==> src/rtl/ring_sweep_ctrl.sv <==
`default_nettype none
// ============================================================================
// Module   : ring_sweep_ctrl
// Purpose  : Tap sequencer and windowed edge counter for the tapped ring
//            oscillator; optional sweep min/max tracking under SWEEP_MINMAX_EN.
// Revision : 1.0
// ============================================================================
module ring_sweep_ctrl #(
   parameter int WINDOW_LOG2   = 8,
   parameter int SETTLE_CYCLES = 16,
   parameter int CNT_W         = 12
) (
   input  logic             clk,
   input  logic             rst_n,
   input  logic             start,
   input  logic             single,
   input  logic [2:0]       tap_sel,
   input  logic             abort,
   input  logic             osc_in,
   output logic [2:0]       tap,
   output logic             busy,
   output logic [CNT_W-1:0] result,
   output logic [2:0]       result_tap,
   output logic             result_valid,
   output logic             overflow,
   output logic             done,
   output logic [2:0]       min_tap,
   output logic [2:0]       max_tap
);

   localparam int C_WIN   = 1 << WINDOW_LOG2;
   localparam int C_SPAN  = (C_WIN > SETTLE_CYCLES) ? C_WIN : SETTLE_CYCLES;
   localparam int C_CYC_W = $clog2(C_SPAN);

   localparam logic [C_CYC_W-1:0] C_SETTLE_LAST = C_CYC_W'(SETTLE_CYCLES - 1);
   localparam logic [C_CYC_W-1:0] C_WIN_LAST    = C_CYC_W'(C_WIN - 1);
   localparam logic [C_CYC_W-1:0] C_GATE_END    = C_CYC_W'(C_WIN - 3);
   localparam logic [C_CYC_W-1:0] C_CYC_ONE     = C_CYC_W'(1);
   localparam logic [CNT_W-1:0]   C_CNT_ONE     = CNT_W'(1);
   localparam logic [CNT_W-1:0]   C_CNT_MAX     = {CNT_W{1'b1}};

   typedef enum logic [1:0] {
      S_IDLE    = 2'd0,
      S_SETTLE  = 2'd1,
      S_MEASURE = 2'd2,
      S_REPORT  = 2'd3
   } state_t;

   state_t             state_q, state_d;
   logic [C_CYC_W-1:0] cyc_q, cyc_d;
   logic [2:0]         sync_q;
   logic [2:0]         tap_q, tap_d;
   logic               single_q, single_d;
   logic [CNT_W-1:0]   cnt_q, cnt_d;
   logic               sat_q, sat_d;
   logic [CNT_W-1:0]   result_q, result_d;
   logic [2:0]         rtap_q, rtap_d;
   logic               ovf_q, ovf_d;
   logic               rvalid_q, rvalid_d;
   logic               done_q, done_d;
   logic               busy_q, busy_d;

   logic w_edge;
   logic w_meas_end;

   // sync_q[1:0] is the synchronizer, sync_q[2] the edge-detect history flop
   assign w_edge     = sync_q[1] & ~sync_q[2];
   assign w_meas_end = (state_q == S_MEASURE) && (cyc_q == C_WIN_LAST) && !abort;

   always_comb begin
      state_d  = state_q;
      cyc_d    = cyc_q + C_CYC_ONE;
      tap_d    = tap_q;
      single_d = single_q;
      cnt_d    = cnt_q;
      sat_d    = sat_q;
      result_d = result_q;
      rtap_d   = rtap_q;
      ovf_d    = ovf_q;
      rvalid_d = 1'b0;
      done_d   = 1'b0;

      case (state_q)
         S_IDLE: begin
            cyc_d = '0;
            if (start && !abort) begin
               tap_d    = single ? tap_sel : 3'd0;
               single_d = single;
               state_d  = S_SETTLE;
            end
         end
         S_SETTLE: begin
            cnt_d = '0;
            sat_d = 1'b0;
            if (cyc_q == C_SETTLE_LAST) begin
               cyc_d   = '0;
               state_d = S_MEASURE;
            end
         end
         S_MEASURE: begin
            // The last three window cycles would only see edges that began
            // before the window closed, so they are dropped.
            if (w_edge && (cyc_q < C_GATE_END)) begin
               if (cnt_q == C_CNT_MAX) begin
                  sat_d = 1'b1;
               end else begin
                  cnt_d = cnt_q + C_CNT_ONE;
               end
            end
            if (cyc_q == C_WIN_LAST) begin
               cyc_d    = '0;
               state_d  = S_REPORT;
               result_d = cnt_q;
               rtap_d   = tap_q;
               ovf_d    = sat_q;
               rvalid_d = 1'b1;
               done_d   = single_q || (tap_q == 3'd7);
            end
         end
         S_REPORT: begin
            cyc_d = '0;
            if (single_q || (tap_q == 3'd7)) begin
               state_d = S_IDLE;
            end else begin
               tap_d   = tap_q + 3'd1;
               state_d = S_SETTLE;
            end
         end
         default: begin
            state_d = S_IDLE;
         end
      endcase

      if (abort && (state_q != S_IDLE)) begin
         state_d  = S_IDLE;
         cyc_d    = '0;
         tap_d    = tap_q;
         result_d = result_q;
         rtap_d   = rtap_q;
         ovf_d    = ovf_q;
         rvalid_d = 1'b0;
         done_d   = 1'b0;
      end

      busy_d = (state_d != S_IDLE);
   end

   always_ff @(posedge clk or negedge rst_n) begin
      if (!rst_n) begin
         state_q  <= S_IDLE;
         cyc_q    <= '0;
         sync_q   <= '0;
         tap_q    <= '0;
         single_q <= 1'b0;
         cnt_q    <= '0;
         sat_q    <= 1'b0;
         result_q <= '0;
         rtap_q   <= '0;
         ovf_q    <= 1'b0;
         rvalid_q <= 1'b0;
         done_q   <= 1'b0;
         busy_q   <= 1'b0;
      end else begin
         state_q  <= state_d;
         cyc_q    <= cyc_d;
         sync_q   <= {sync_q[1:0], osc_in};
         tap_q    <= tap_d;
         single_q <= single_d;
         cnt_q    <= cnt_d;
         sat_q    <= sat_d;
         result_q <= result_d;
         rtap_q   <= rtap_d;
         ovf_q    <= ovf_d;
         rvalid_q <= rvalid_d;
         done_q   <= done_d;
         busy_q   <= busy_d;
      end
   end

   assign tap          = tap_q;
   assign busy         = busy_q;
   assign result       = result_q;
   assign result_tap   = rtap_q;
   assign result_valid = rvalid_q;
   assign overflow     = ovf_q;
   assign done         = done_q;

`ifdef SWEEP_MINMAX_EN
   logic [CNT_W-1:0] lo_val_q, lo_val_d, hi_val_q, hi_val_d;
   logic [2:0]       lo_tap_q, lo_tap_d, hi_tap_q, hi_tap_d;
   logic [2:0]       min_tap_q, min_tap_d, max_tap_q, max_tap_d;
   logic             w_lo_new, w_hi_new;

   // Strict compares keep the lower tap on ties; tap 0 seeds the running values.
   assign w_lo_new = (tap_q == 3'd0) || (cnt_q < lo_val_q);
   assign w_hi_new = (tap_q == 3'd0) || (cnt_q > hi_val_q);

   always_comb begin
      lo_val_d  = lo_val_q;
      hi_val_d  = hi_val_q;
      lo_tap_d  = lo_tap_q;
      hi_tap_d  = hi_tap_q;
      min_tap_d = min_tap_q;
      max_tap_d = max_tap_q;
      if (w_meas_end && !single_q) begin
         if (w_lo_new) begin
            lo_val_d = cnt_q;
            lo_tap_d = tap_q;
         end
         if (w_hi_new) begin
            hi_val_d = cnt_q;
            hi_tap_d = tap_q;
         end
         if (tap_q == 3'd7) begin
            min_tap_d = w_lo_new ? tap_q : lo_tap_q;
            max_tap_d = w_hi_new ? tap_q : hi_tap_q;
         end
      end
   end

   always_ff @(posedge clk or negedge rst_n) begin
      if (!rst_n) begin
         lo_val_q  <= '0;
         hi_val_q  <= '0;
         lo_tap_q  <= '0;
         hi_tap_q  <= '0;
         min_tap_q <= '0;
         max_tap_q <= '0;
      end else begin
         lo_val_q  <= lo_val_d;
         hi_val_q  <= hi_val_d;
         lo_tap_q  <= lo_tap_d;
         hi_tap_q  <= hi_tap_d;
         min_tap_q <= min_tap_d;
         max_tap_q <= max_tap_d;
      end
   end

   assign min_tap = min_tap_q;
   assign max_tap = max_tap_q;
`else
   assign min_tap = 3'd0;
   assign max_tap = 3'd0;
`endif

endmodule
`default_nettype wire

==> config.mk <==
export PLATFORM = ihp-sg13g2
export DESIGN_NAME = ring_sweep_ctrl
export DESIGN_NICKNAME = d
export VERILOG_FILES = /design/src/rtl/ring_sweep_ctrl.sv
export SDC_FILE = /design/constraint.sdc
export NUM_CORES = 1
export LEC_CHECK = 0
export BUFFER_PORTS_ARGS = -buffer_cell sg13g2_buf_2
export CAP_MARGIN = 40
export CORE_AREA = 22 22 109 112
export DETAILED_ROUTE_END_ITERATION = 10
export DIE_AREA = 0 0 131 134
export HOLD_SLACK_MARGIN = 0.1
export PLACE_DENSITY = 0.84
export SETUP_SLACK_MARGIN = 0.4
export SLEW_MARGIN = 20
export SYNTH_ARGS = -nofsm -noshare
export SYNTH_HDL_FRONTEND = slang
export SYNTH_SLANG_ARGS = --single-unit
==> constraint.sdc <==
create_clock -name clk -period 2.4 [get_ports clk]
set_input_delay 0.36 -clock clk [delete_from_list [all_inputs] [get_ports clk]]
set_output_delay 0.36 -clock clk [all_outputs]
set_load 0.01 [all_outputs]
# == Word-level counts from Yosys, hierarchy flattened ==
# Cells that the tools add are included.
# word_totals
register_bits,49
in_bits,9
out_inout_bits,28
# classes
n_addsub,3
order_cmp,1
n_eq_ne,12
muxes,26
n_bitwise,3
n_reduce_logical,16
# op_table
cell,n
2-to-1 mux 12 bit,2
2-to-1 mux 8 bit,3
one-hot mux 12 bit (2 select lines),1
one-hot mux 8 bit (3 select lines),1
"adder 12 x 1 -> 12 bit, second input constant",1
"== test 12 bit, second input constant",1
2-to-1 mux 1 bit,9
2-to-1 mux 3 bit,3
AND reduction 3 bit,3
"adder 8 x 1 -> 8 bit, second input constant",1
"== test 8 x 4 -> 1 bit, second input constant",1
"== test 8 bit, second input constant",1
"< comparator 8 bit, second input constant",1
2-to-1 mux 2 bit,4
one-hot mux 2 bit (4 select lines),1
nonzero test 2 bit,4
"!= test 2 bit, second input constant",3
one-hot mux 3 bit (2 select lines),1
"== test 2 bit, second input constant",2
"!= test 2 x 1 -> 1 bit, second input constant",2
AND reduction 4 bit,1
"adder 3 x 1 -> 3 bit, second input constant",1
"== test 3 bit, second input constant",1
logical AND 1 bit,3
9 further kinds,10

# == Depth between registers and ports, before layout ==
# Gate-level depths: netlist (run 1).
# depth
depth_word,6
mapped_depth,7
ltp_nobuf,5

# == Worst setup path before layout (run 1) ==
# No wires, ideal clock.
# synth_timing
path_type,reg2reg
start,reg cyc_q[0]
end,"reg rtap_q[0], in the netlist result_tap[0]"
setup_ns,0.122
arrival_ns,1.065
t_required_ns,2.278
path_slack_ns,1.212
stages_incl_launch_ff,7
path_buffers,2
path_cell_list,dfrbpq_1 > nand4_1 > or2_1 > nor3_1 > buf_2 > buf_4 > mux2_1
# synth_via
elab_chain_len,2
# synth_rtl
item,line_no,rtl
"start, declared",50,"logic [C_CYC_W-1:0] cyc_q, cyc_d;"
"start signal, assigned",165,cyc_q <= cyc_d;
== test 8 bit,110,if (cyc_q == C_WIN_LAST) begin
AND reduction 3 bit (no source line),n/a,
"end signal, assigned",172,rtap_q <= rtap_d;
"end, declared",57,"logic [2:0] rtap_q, rtap_d;"
# No other way between the ends.
# A chain may end at the register's enable or synchronous reset.

# == Worst setup path after layout (run 1) ==
# layout_timing
start,reg cyc_q[0]
end,"reg result_q[10], in the netlist result[10]"
# layout_via
elab_chain_len,2
# layout_rtl
item,line_no,rtl
== test 8 bit,110,
AND reduction 3 bit (no source line),n/a,
"end signal, assigned",171,result_q <= result_d;
"end, declared",56,"logic [CNT_W-1:0] result_q, result_d;"
# No other way between the ends.

==> results of run 1 <==
-- worst max-delay path by stage --
| stage | startpoint | to | slack, ns |
|---|---|---|---|
| global placement | cyc_q[0] | result[10] | 1.0 |
| floorplan | cyc_q[0] | result_tap[0] | 1.21 |
| finish | cyc_q[0] | result[10] | 0.97 |
| detailed placement | cyc_q[0] | result[10] | 0.98 |
| global route | cyc_q[0] | result[10] | 0.85 |
| CTS | cyc_q[0] | result[10] | 0.97 |
-- per-stage QoR --
step	hold slack, ns	std cells	total power, µW	cell area [µm²]	util [%]
final	0.1999	288	1518	4830	63.94
after global routing	0.1788	288	1564	4830	63.94
after floorplan	0.1836	240	1169	4429	-
after CTS	0.1998	288	1527	4830	63.94
after detailed placement	0.1866	272	1200	4661	61.71
after global placement	0.1857	272	1199	4661	61.71
-- worst max-delay path: stages (launching register included) --
cell and delay, ns:
dfrbpq_1 0.26, nand4_1 0.19, or2_1 0.16, nor3_1 0.15, buf_1 0.17, buf_1 0.19, mux2_1 0.19
-- cells in the mapped netlist, drive strengths merged --
cell	instances	area, µm²
mux2	19	344.7
dfrbpq	49	2400
nand2	9	65.32
and3	1	12.70
nor3	7	70.76
nand2b	6	54.43
or3	7	88.91
tielo	1	7.258
o21ai	8	72.58
a22oi	3	32.55
nand3b	11	139.7
a21oi	6	54.43
buf	16	172.4
nand4	11	119.8
nor2b	5	48.99
and4	1	14.52
nor4	3	43.55
xor2	4	58.06
or2	4	36.29
a21o	4	50.80
nand3	25	226.8
nor2	18	130.6
inv	8	43.55
xnor2	3	43.55
and2	5	45.36
or4	1	14.52
-- layer usage --
layer / wire length, µm / part of all wire (%)
Metal2: 3918 / 56
Metal3: 2974 / 42
Metal4: 127 / 1.8
Metal5: 0 / 0
-- cell families after synthesis --
family	synth area share [%]
other	0.1652
AO/OA/AOI/OAI	4.789
multiplexers	7.848
AND/OR/NAND/NOR	25.32
buffers and inverters	4.915
XOR/XNOR	2.313
flip-flops	54.65
-- where the power goes --
| group | switching, µW | internal (µW) | total [µW] |
|---|---|---|---|
| Clock | 186 | 147 | 333 |
| Sequential | 10.2 | 1120 | 1130 |
| Combinational | 34.8 | 23.6 | 58.4 |
-- flip-flops by register name, indices dropped and copies added, names as in the netlist, 2 cells and up --
| register | cells |
|---|---|
| cnt_q | 12 |
| cyc_q | 8 |
| result | 12 |
| result_tap | 3 |
| state_q | 2 |
| sync_q | 3 |
| tap | 3 |
-- layout make-up --
cell class | count | area, µm² | share of cell area, %
clock buffer | 9 | 130.6 | 2.705
clock inverter | 7 | 38.10 | 0.7889
inverter | 8 | 43.55 | 0.9016
multi-input combinational | 161 | 1769 | 36.63
sequential | 49 | 2400 | 49.70
tie | 6 | 43.55 | 0.9016
timing repair buffer | 48 | 404.6 | 8.377
==> impl_results.md, run 1 <==
* Status: finished, final reports clean
* DRT antenna net count at 0
* Clock transition at path regs at around 0.050 ns
* Clock Latency Late Sink at 0.24 ns
* Initial antenna violation count at 0
* Worst Setup End Kind: register
* Hold Path Sink: sync_q[1]
* Number of max-cap violations at 0
* PwrDens at roughly 310 mW/mm²
* Crit path kind: reg -> reg
* R2R depth at 6
* Post-DP HPWL at between 5000 and 6000 µm
* Global routing usage on Metal2 at ~15%
* Die W at 131 µm
* Peak supply drop at between 5 and 6 mV
* Gate Count Post-Synth at between 200 and 250
* Fin crit share at roughly 59%
* Buffers on Ports at 30
* Avg Cell Area, Syn at 18.69 µm²
* Max-fanout violation count at 0
* Min-Delay Path Depth at 0
* Post-synthesis sequential area ratio at 54.65%
* Antenna Cells at 0
* Global Route Usage Sum at around 5.8%
* Maximum level of the CTS H-tree at 3
* Hold Buf Count CTS at 0
* HP Start: sync_q[0]
* Commonest non-fill, non-tap cell in the layout: dfrbpq_1
* Cell Area, Synth at around 0.0044 mm²
* Worst Tran Pin Value at between 0.3 and 0.4 ns
* Headroom to the max-slew limit at 87.48%
* Largest net degree at the start of global routing at 9
* DR pass1 iterations at 4
* CP Data Required Time at approximately 2.5 ns
* Vias in the first global route at roughly 1.8k
* Root buf cell: buf_4
* Core Region at ~0.0076 mm²
* Core Rows at 23
* First-pass GRT wire length at 11260 µm
* NumNets Final at around 290
* Clock Sinks at 49
* Area growth, synth to finish at 9.955%
* TritonCTS clock tree: built
* Commonest cells after routing, fill and taps aside: 49 x dfrbpq_1, 31 x buf_2, 25 x nand3_1, 19 x mux2_1, 18 x nor2_1
* Metal3 Use GR at between 8 and 9%
* Leak at around 0.19 µW
* Via Count at about 1.8k
* Final hold violations at 0
* Overall routed net length at 7019 µm
* Starting Density at 58.16%
* GP Congestion at 0.5283
* Global route hottest layer: Metal2
* Crit-path max FO at 7
* R2R Path Start: cyc_q[0]
* Setup Skew at ~0.011 ns
* # fillers at 380
* Metal4 GRT Util at 0%
* 1st-iter DRT viols at 93
* Taps Inserted at 0
* Final setup TNS at 0 ns
* Die area at around 0.018 mm²
* Setup WS pre-CTS at between 0.9 and 1 ns
* Worst setup margin at 0.9735 ns
* Endpoints failing setup at 0
* DR WL/cell at 24.37 µm
* Overflow after GRT at 0
* Synth unique cells at 32
* Yosys warnings at 1
* Fin crit period at 1.427 ns
* Fmax at approximately 0.70 GHz
* Reg-to-reg endpoint: result[10]
* Drt drc at 0
* Post-CTS setup buffer count at 0
* Cells resized by post-CTS repair at 0
* R2R Setup Slk at around 0.97 ns
* Critical path arrival at ~1.6 ns
* Fraction of layout cells with a size suffix above 1 at about 15%
* #FFs+latches synth at 49
* RSZ-0062 raised after global routing: no
* Final Max Tran Viols at 0
* Avg Vias per Cell at slightly above 6
* Worst min-delay path class: reg -> reg
* Max clock buf depth at 2
* DIE HEIGHT at approximately 130 µm
* Cts bufs inserted at 9
* Io pins at 37
* CP startpoint kind: register
No activity file was read; power rests on OpenSTA's default activity.
==> run 2: changes to the inputs <==
--- a/config.mk
+++ b/config.mk
@@ -5,13 +5,14 @@
 export SDC_FILE = /design/constraint.sdc
 export NUM_CORES = 1
 export LEC_CHECK = 0
+export ABC_AREA = 1
 export BUFFER_PORTS_ARGS = -buffer_cell sg13g2_buf_2
 export CAP_MARGIN = 40
 export CORE_AREA = 22 22 109 112
 export DETAILED_ROUTE_END_ITERATION = 10
 export DIE_AREA = 0 0 131 134
 export HOLD_SLACK_MARGIN = 0.1
-export PLACE_DENSITY = 0.84
+export PLACE_DENSITY = 0.8
 export SETUP_SLACK_MARGIN = 0.4
 export SLEW_MARGIN = 20
 export SYNTH_ARGS = -nofsm -noshare
==> constraint.sdc (replaced) <==
create_clock -name clk -period 1.45 [get_ports clk]
set_input_delay 0.2175 -clock clk [delete_from_list [all_inputs] [get_ports clk]]
set_output_delay 0.2175 -clock clk [all_outputs]
set_load 0.01 [all_outputs]
==> impl_results.md, run 2 <==
* Status: finished, final reports clean
* Drt drc at 0 (unchanged)
* Synth unique cells at 22 (-31%)
* Crit-path max FO at 3 (-4)
* Cell Area, Synth at 0.004104 mm² (-6.6%)
* RSZ-0062 raised after global routing: yes
* Core Rows at 23 (unchanged)
* DR WL/cell at 26.36 µm (+8.2%)
* Placed cells at 309 (+14%)
* Most common cell on crit path: buf_1
* Overflow after GRT at 0 (unchanged)
* Wire length on Metal2 at 5100 µm (+30%)
* Die area at 0.01755 mm² (unchanged)
* Internal power at 2394 µW (+86%)
* Initial antenna violation count at 0 (unchanged)
* Global route hottest layer: Metal2
* Maximum level of the CTS H-tree at 3 (unchanged)
* Fraction of synthesized cell area taken by the top area cell type at 58.49% (+3.8 points)
* Cts bufs inserted at 9 (unchanged)
* Commonest cells after routing, fill and taps aside: 62 x buf_1, 35 x dfrbpq_1, 34 x inv_1, 34 x buf_2, 23 x nand2_1
* Die W at 131 µm (unchanged)
* Synth area leader: dfrbpq_1
* CP startpoint kind: register
* Flop pwr share at 66.0% (-8.2 points)
* Max incr delay on CP at 0.20 ns (-0.06 ns)
* Largest net degree at the start of global routing at 9 (unchanged)
* DRT antenna net count at 0 (unchanged)
* Avg Cell Area, Syn at 15.97 µm² (-15%)
* Antenna Cells at 0 (unchanged)
* GP Congestion at 0.5019 (-5.0%)
* Endpoints failing setup at 0 (unchanged)
* Worst Setup End Kind: register
* CP Capture Point: cnt_q[10]
* Root buf cell: buf_4
* Worst min-delay path class: in -> reg
* Metal4 GRT Util at 0.1086% (+0.11 points)
* Headroom to the max-slew limit at 91.16% (+3.7 points)
* Final Max Tran Viols at 0 (unchanged)
* Net Sw Frac at 21.18% (+6.0 points)
* Fin crit share at 96.68% (+37 points)
* Clock transition at path regs at 0.06 ns (about the same)
* Synth area leaders: dfrbpq_1 58%, nand2_1 6.5%, nor2_1 6.5%
* Routed wl Metal4 at 837 µm (+560%)
* Starting Density at 54.34% (-3.8 points)
* Buf+Inv Stages, Crit Path at 3 (+1)
* Power, Total at 3038 µW (+100%)
* Logic gate share of total power at 15.7% (+12 points)
* R2R Setup Slk at 0.05 ns (-0.93 ns)
* Worst path slowest cell: dfrbpq_2
* Metal3 Routed Length at 3902 µm (+31%)
* CP startpoint: cnt_q[0]
* NumNets Final at 378 (+29%)
* Post-synthesis sequential area ratio at 58.49% (+3.8 points)
* Ys flop type: dfrbpq_1
* Area growth, synth to finish at 36.87%
* R2R Path Start: cnt_q[0]
* Crit path kind: reg -> reg
* Clock Sinks at 49 (unchanged)
* Non-Filler Instances at 374 (+30%)
* #FFs+latches synth at 49 (unchanged)
* Most frequent cell after synthesis: dfrbpq_1
* First-pass GRT wire length at 13270 µm (+18%)
* NetSw at 643.4 µW (+180%)
* Critical path arrival at 1.51 ns (-0.04 ns)
* Taps Inserted at 0 (unchanged)
* Peak supply drop at 5.385 mV (-0.16%)
* Worst Tran Pin Value at 0.2217 ns (-0.09229 ns)
* Max clock buf depth at 2 (unchanged)
* Number of max-cap violations at 0 (unchanged)
* Core Region at 0.007553 mm² (unchanged)
* Reg-to-reg endpoint: cnt_q[10]
* Vias in the first global route at 2083 (+15%)
* Commonest non-fill, non-tap cell in the layout: buf_1
* Max-fanout violation count at 0 (unchanged)
* 1st-iter DRT viols at 149 (+60%)
* DIE HEIGHT at 134 µm (unchanged)
* Clock share of power at 18.3% (-3.7 points)
* Io pins at 37 (unchanged)
* Crit path cell chain: nand2_2, nor3_2, nand4_1, buf_1, buf_1, buf_1, nor4_2, o21ai_1, nor2b_1, nand2_1, nand2_1
* Fraction of layout cells with a size suffix above 1 at 34.22% (+19 points)
* Yosys warnings at 1 (unchanged)
* Buffers on Ports at 30 (unchanged)
* Clock Latency Late Sink at 0.23 ns (about the same)
* Overall routed net length at 9858 µm (+40%)
* Global Route Usage Sum at 6.811% (+1.1 points)
* R2R depth at 11 (+5)
* Final hold violations at 0 (unchanged)
* DR pass1 iterations at 4 (unchanged)
* PwrDens at 540.8 mW/mm² (+72%)
* Metal3 Use GR at 9.938% (+1.3 points)
* Setup Skew at 0.01107 ns (+0.0002557 ns)
* Fmax at 0.7133 GHz (+1.8%)
* Delay-heaviest family, CP: simple AND/OR/NAND/NOR gates
* Gate Count Post-Synth at 257 (+9.4%)
* Fin crit period at 1.402 ns (-0.02460 ns)
* TritonCTS clock tree: built
* CP Data Required Time at 1.56 ns (-0.96 ns)
* Post-DP HPWL at 5555 µm (+6.3%)
* Leak at 0.1728 µW (-11%)
* Top cells by count, synth: 49 x dfrbpq_1, 37 x nand2_1, 37 x nor2_1
* Via Count at 2353 (+31%)
* Crit path depth at 11 (+5)
* Avg Vias per Cell at 6.291 (+0.89%)
* Global routing usage on Metal2 at 18.39% (+3.1 points)
## run 2: stage by stage
step | utilization [%] | hold slack [ns] | TNS [ns] | area, µm² | setup slack (ns)
final | 74.37 | 0.1828 | 0 | 5617 | 0.04810
after global routing | 74.37 | 0.1576 | -0.04436 | 5617 | -0.04436
after CTS | 69.61 | 0.1663 | 0 | 5258 | 0.1487
after detailed placement | 60.29 | 0.1842 | 0 | 4554 | 0.1176
after global placement | 60.29 | 0.1852 | 0 | 4554 | 0.1897
after floorplan | - | 0.1836 | 0 | 4160 | 0.1255
## run 2: per-layer routing
layer   up-vias  share of wire, %
Metal3      151                40
Metal2     1101                52
Metal5        -              0.18
Metal1     1099                 -
Metal4        2               8.5
## run 2: kinds of logic after synthesis
group,after synthesis,synth area share [%]
AO/OA/AOI/OAI,32,7.336
AND/OR/NAND/NOR,125,25.16
flip-flops,49,58.49
other,1,0.1768
multiplexers,4,1.768
buffers and inverters,46,7.074
## run 2: worst min-delay path by stage
stage                 to  slack, ns  cells past startpoint  startpoint
2_1_floorplan  sync_q[1]       0.18                      0   sync_q[0]
3_3_place_gp   sync_q[1]       0.19                      0   sync_q[0]
3_5_place_dp   sync_q[1]       0.18                      0   sync_q[0]
4_1_cts           tap[0]       0.17                      3  tap_sel[0]
5_1_grt           tap[0]       0.16                      3  tap_sel[0]
6_report          tap[0]       0.18                      3  tap_sel[0]
## run 2: layout make-up
type / instances / area [µm²]
timing repair buffer: 110 / 1159
tie: 6 / 43.55
inverter: 32 / 197.8
clock inverter: 7 / 38.10
sequential: 49 / 2426
multi-input combinational: 161 / 1622
clock buffer: 9 / 130.6
fill: 276 / 1936
## run 2: worst reg2reg max path: stages (launching register included)
cell and delay, ns:
dfrbpq_2 0.20, nand2_2 0.07, nor3_2 0.09, nand4_1 0.16
buf_1 0.10, buf_1 0.06, buf_1 0.11, nor4_2 0.17
o21ai_1 0.09, nor2b_1 0.09, nand2_1 0.09, nand2_1 0.05
## run 2: power groups by stage
stage	registers, µW	clock network [µW]	logic (µW)
final	2010	554	477
after global routing	2010	605	513
after CTS	2000	546	365
after detailed placement	2010	0	318
after global placement	2010	0	309
after floorplan	2020	0	190
## run 2: timing repair
action,CTS,global route
hold endpoints to repair,1,0
pin swaps,19,20
setup buffers,26,22
endpoints found under the setup margin,39,44
gates cloned,0,0
gates resized for setup,50,42
hold buffers,1,0
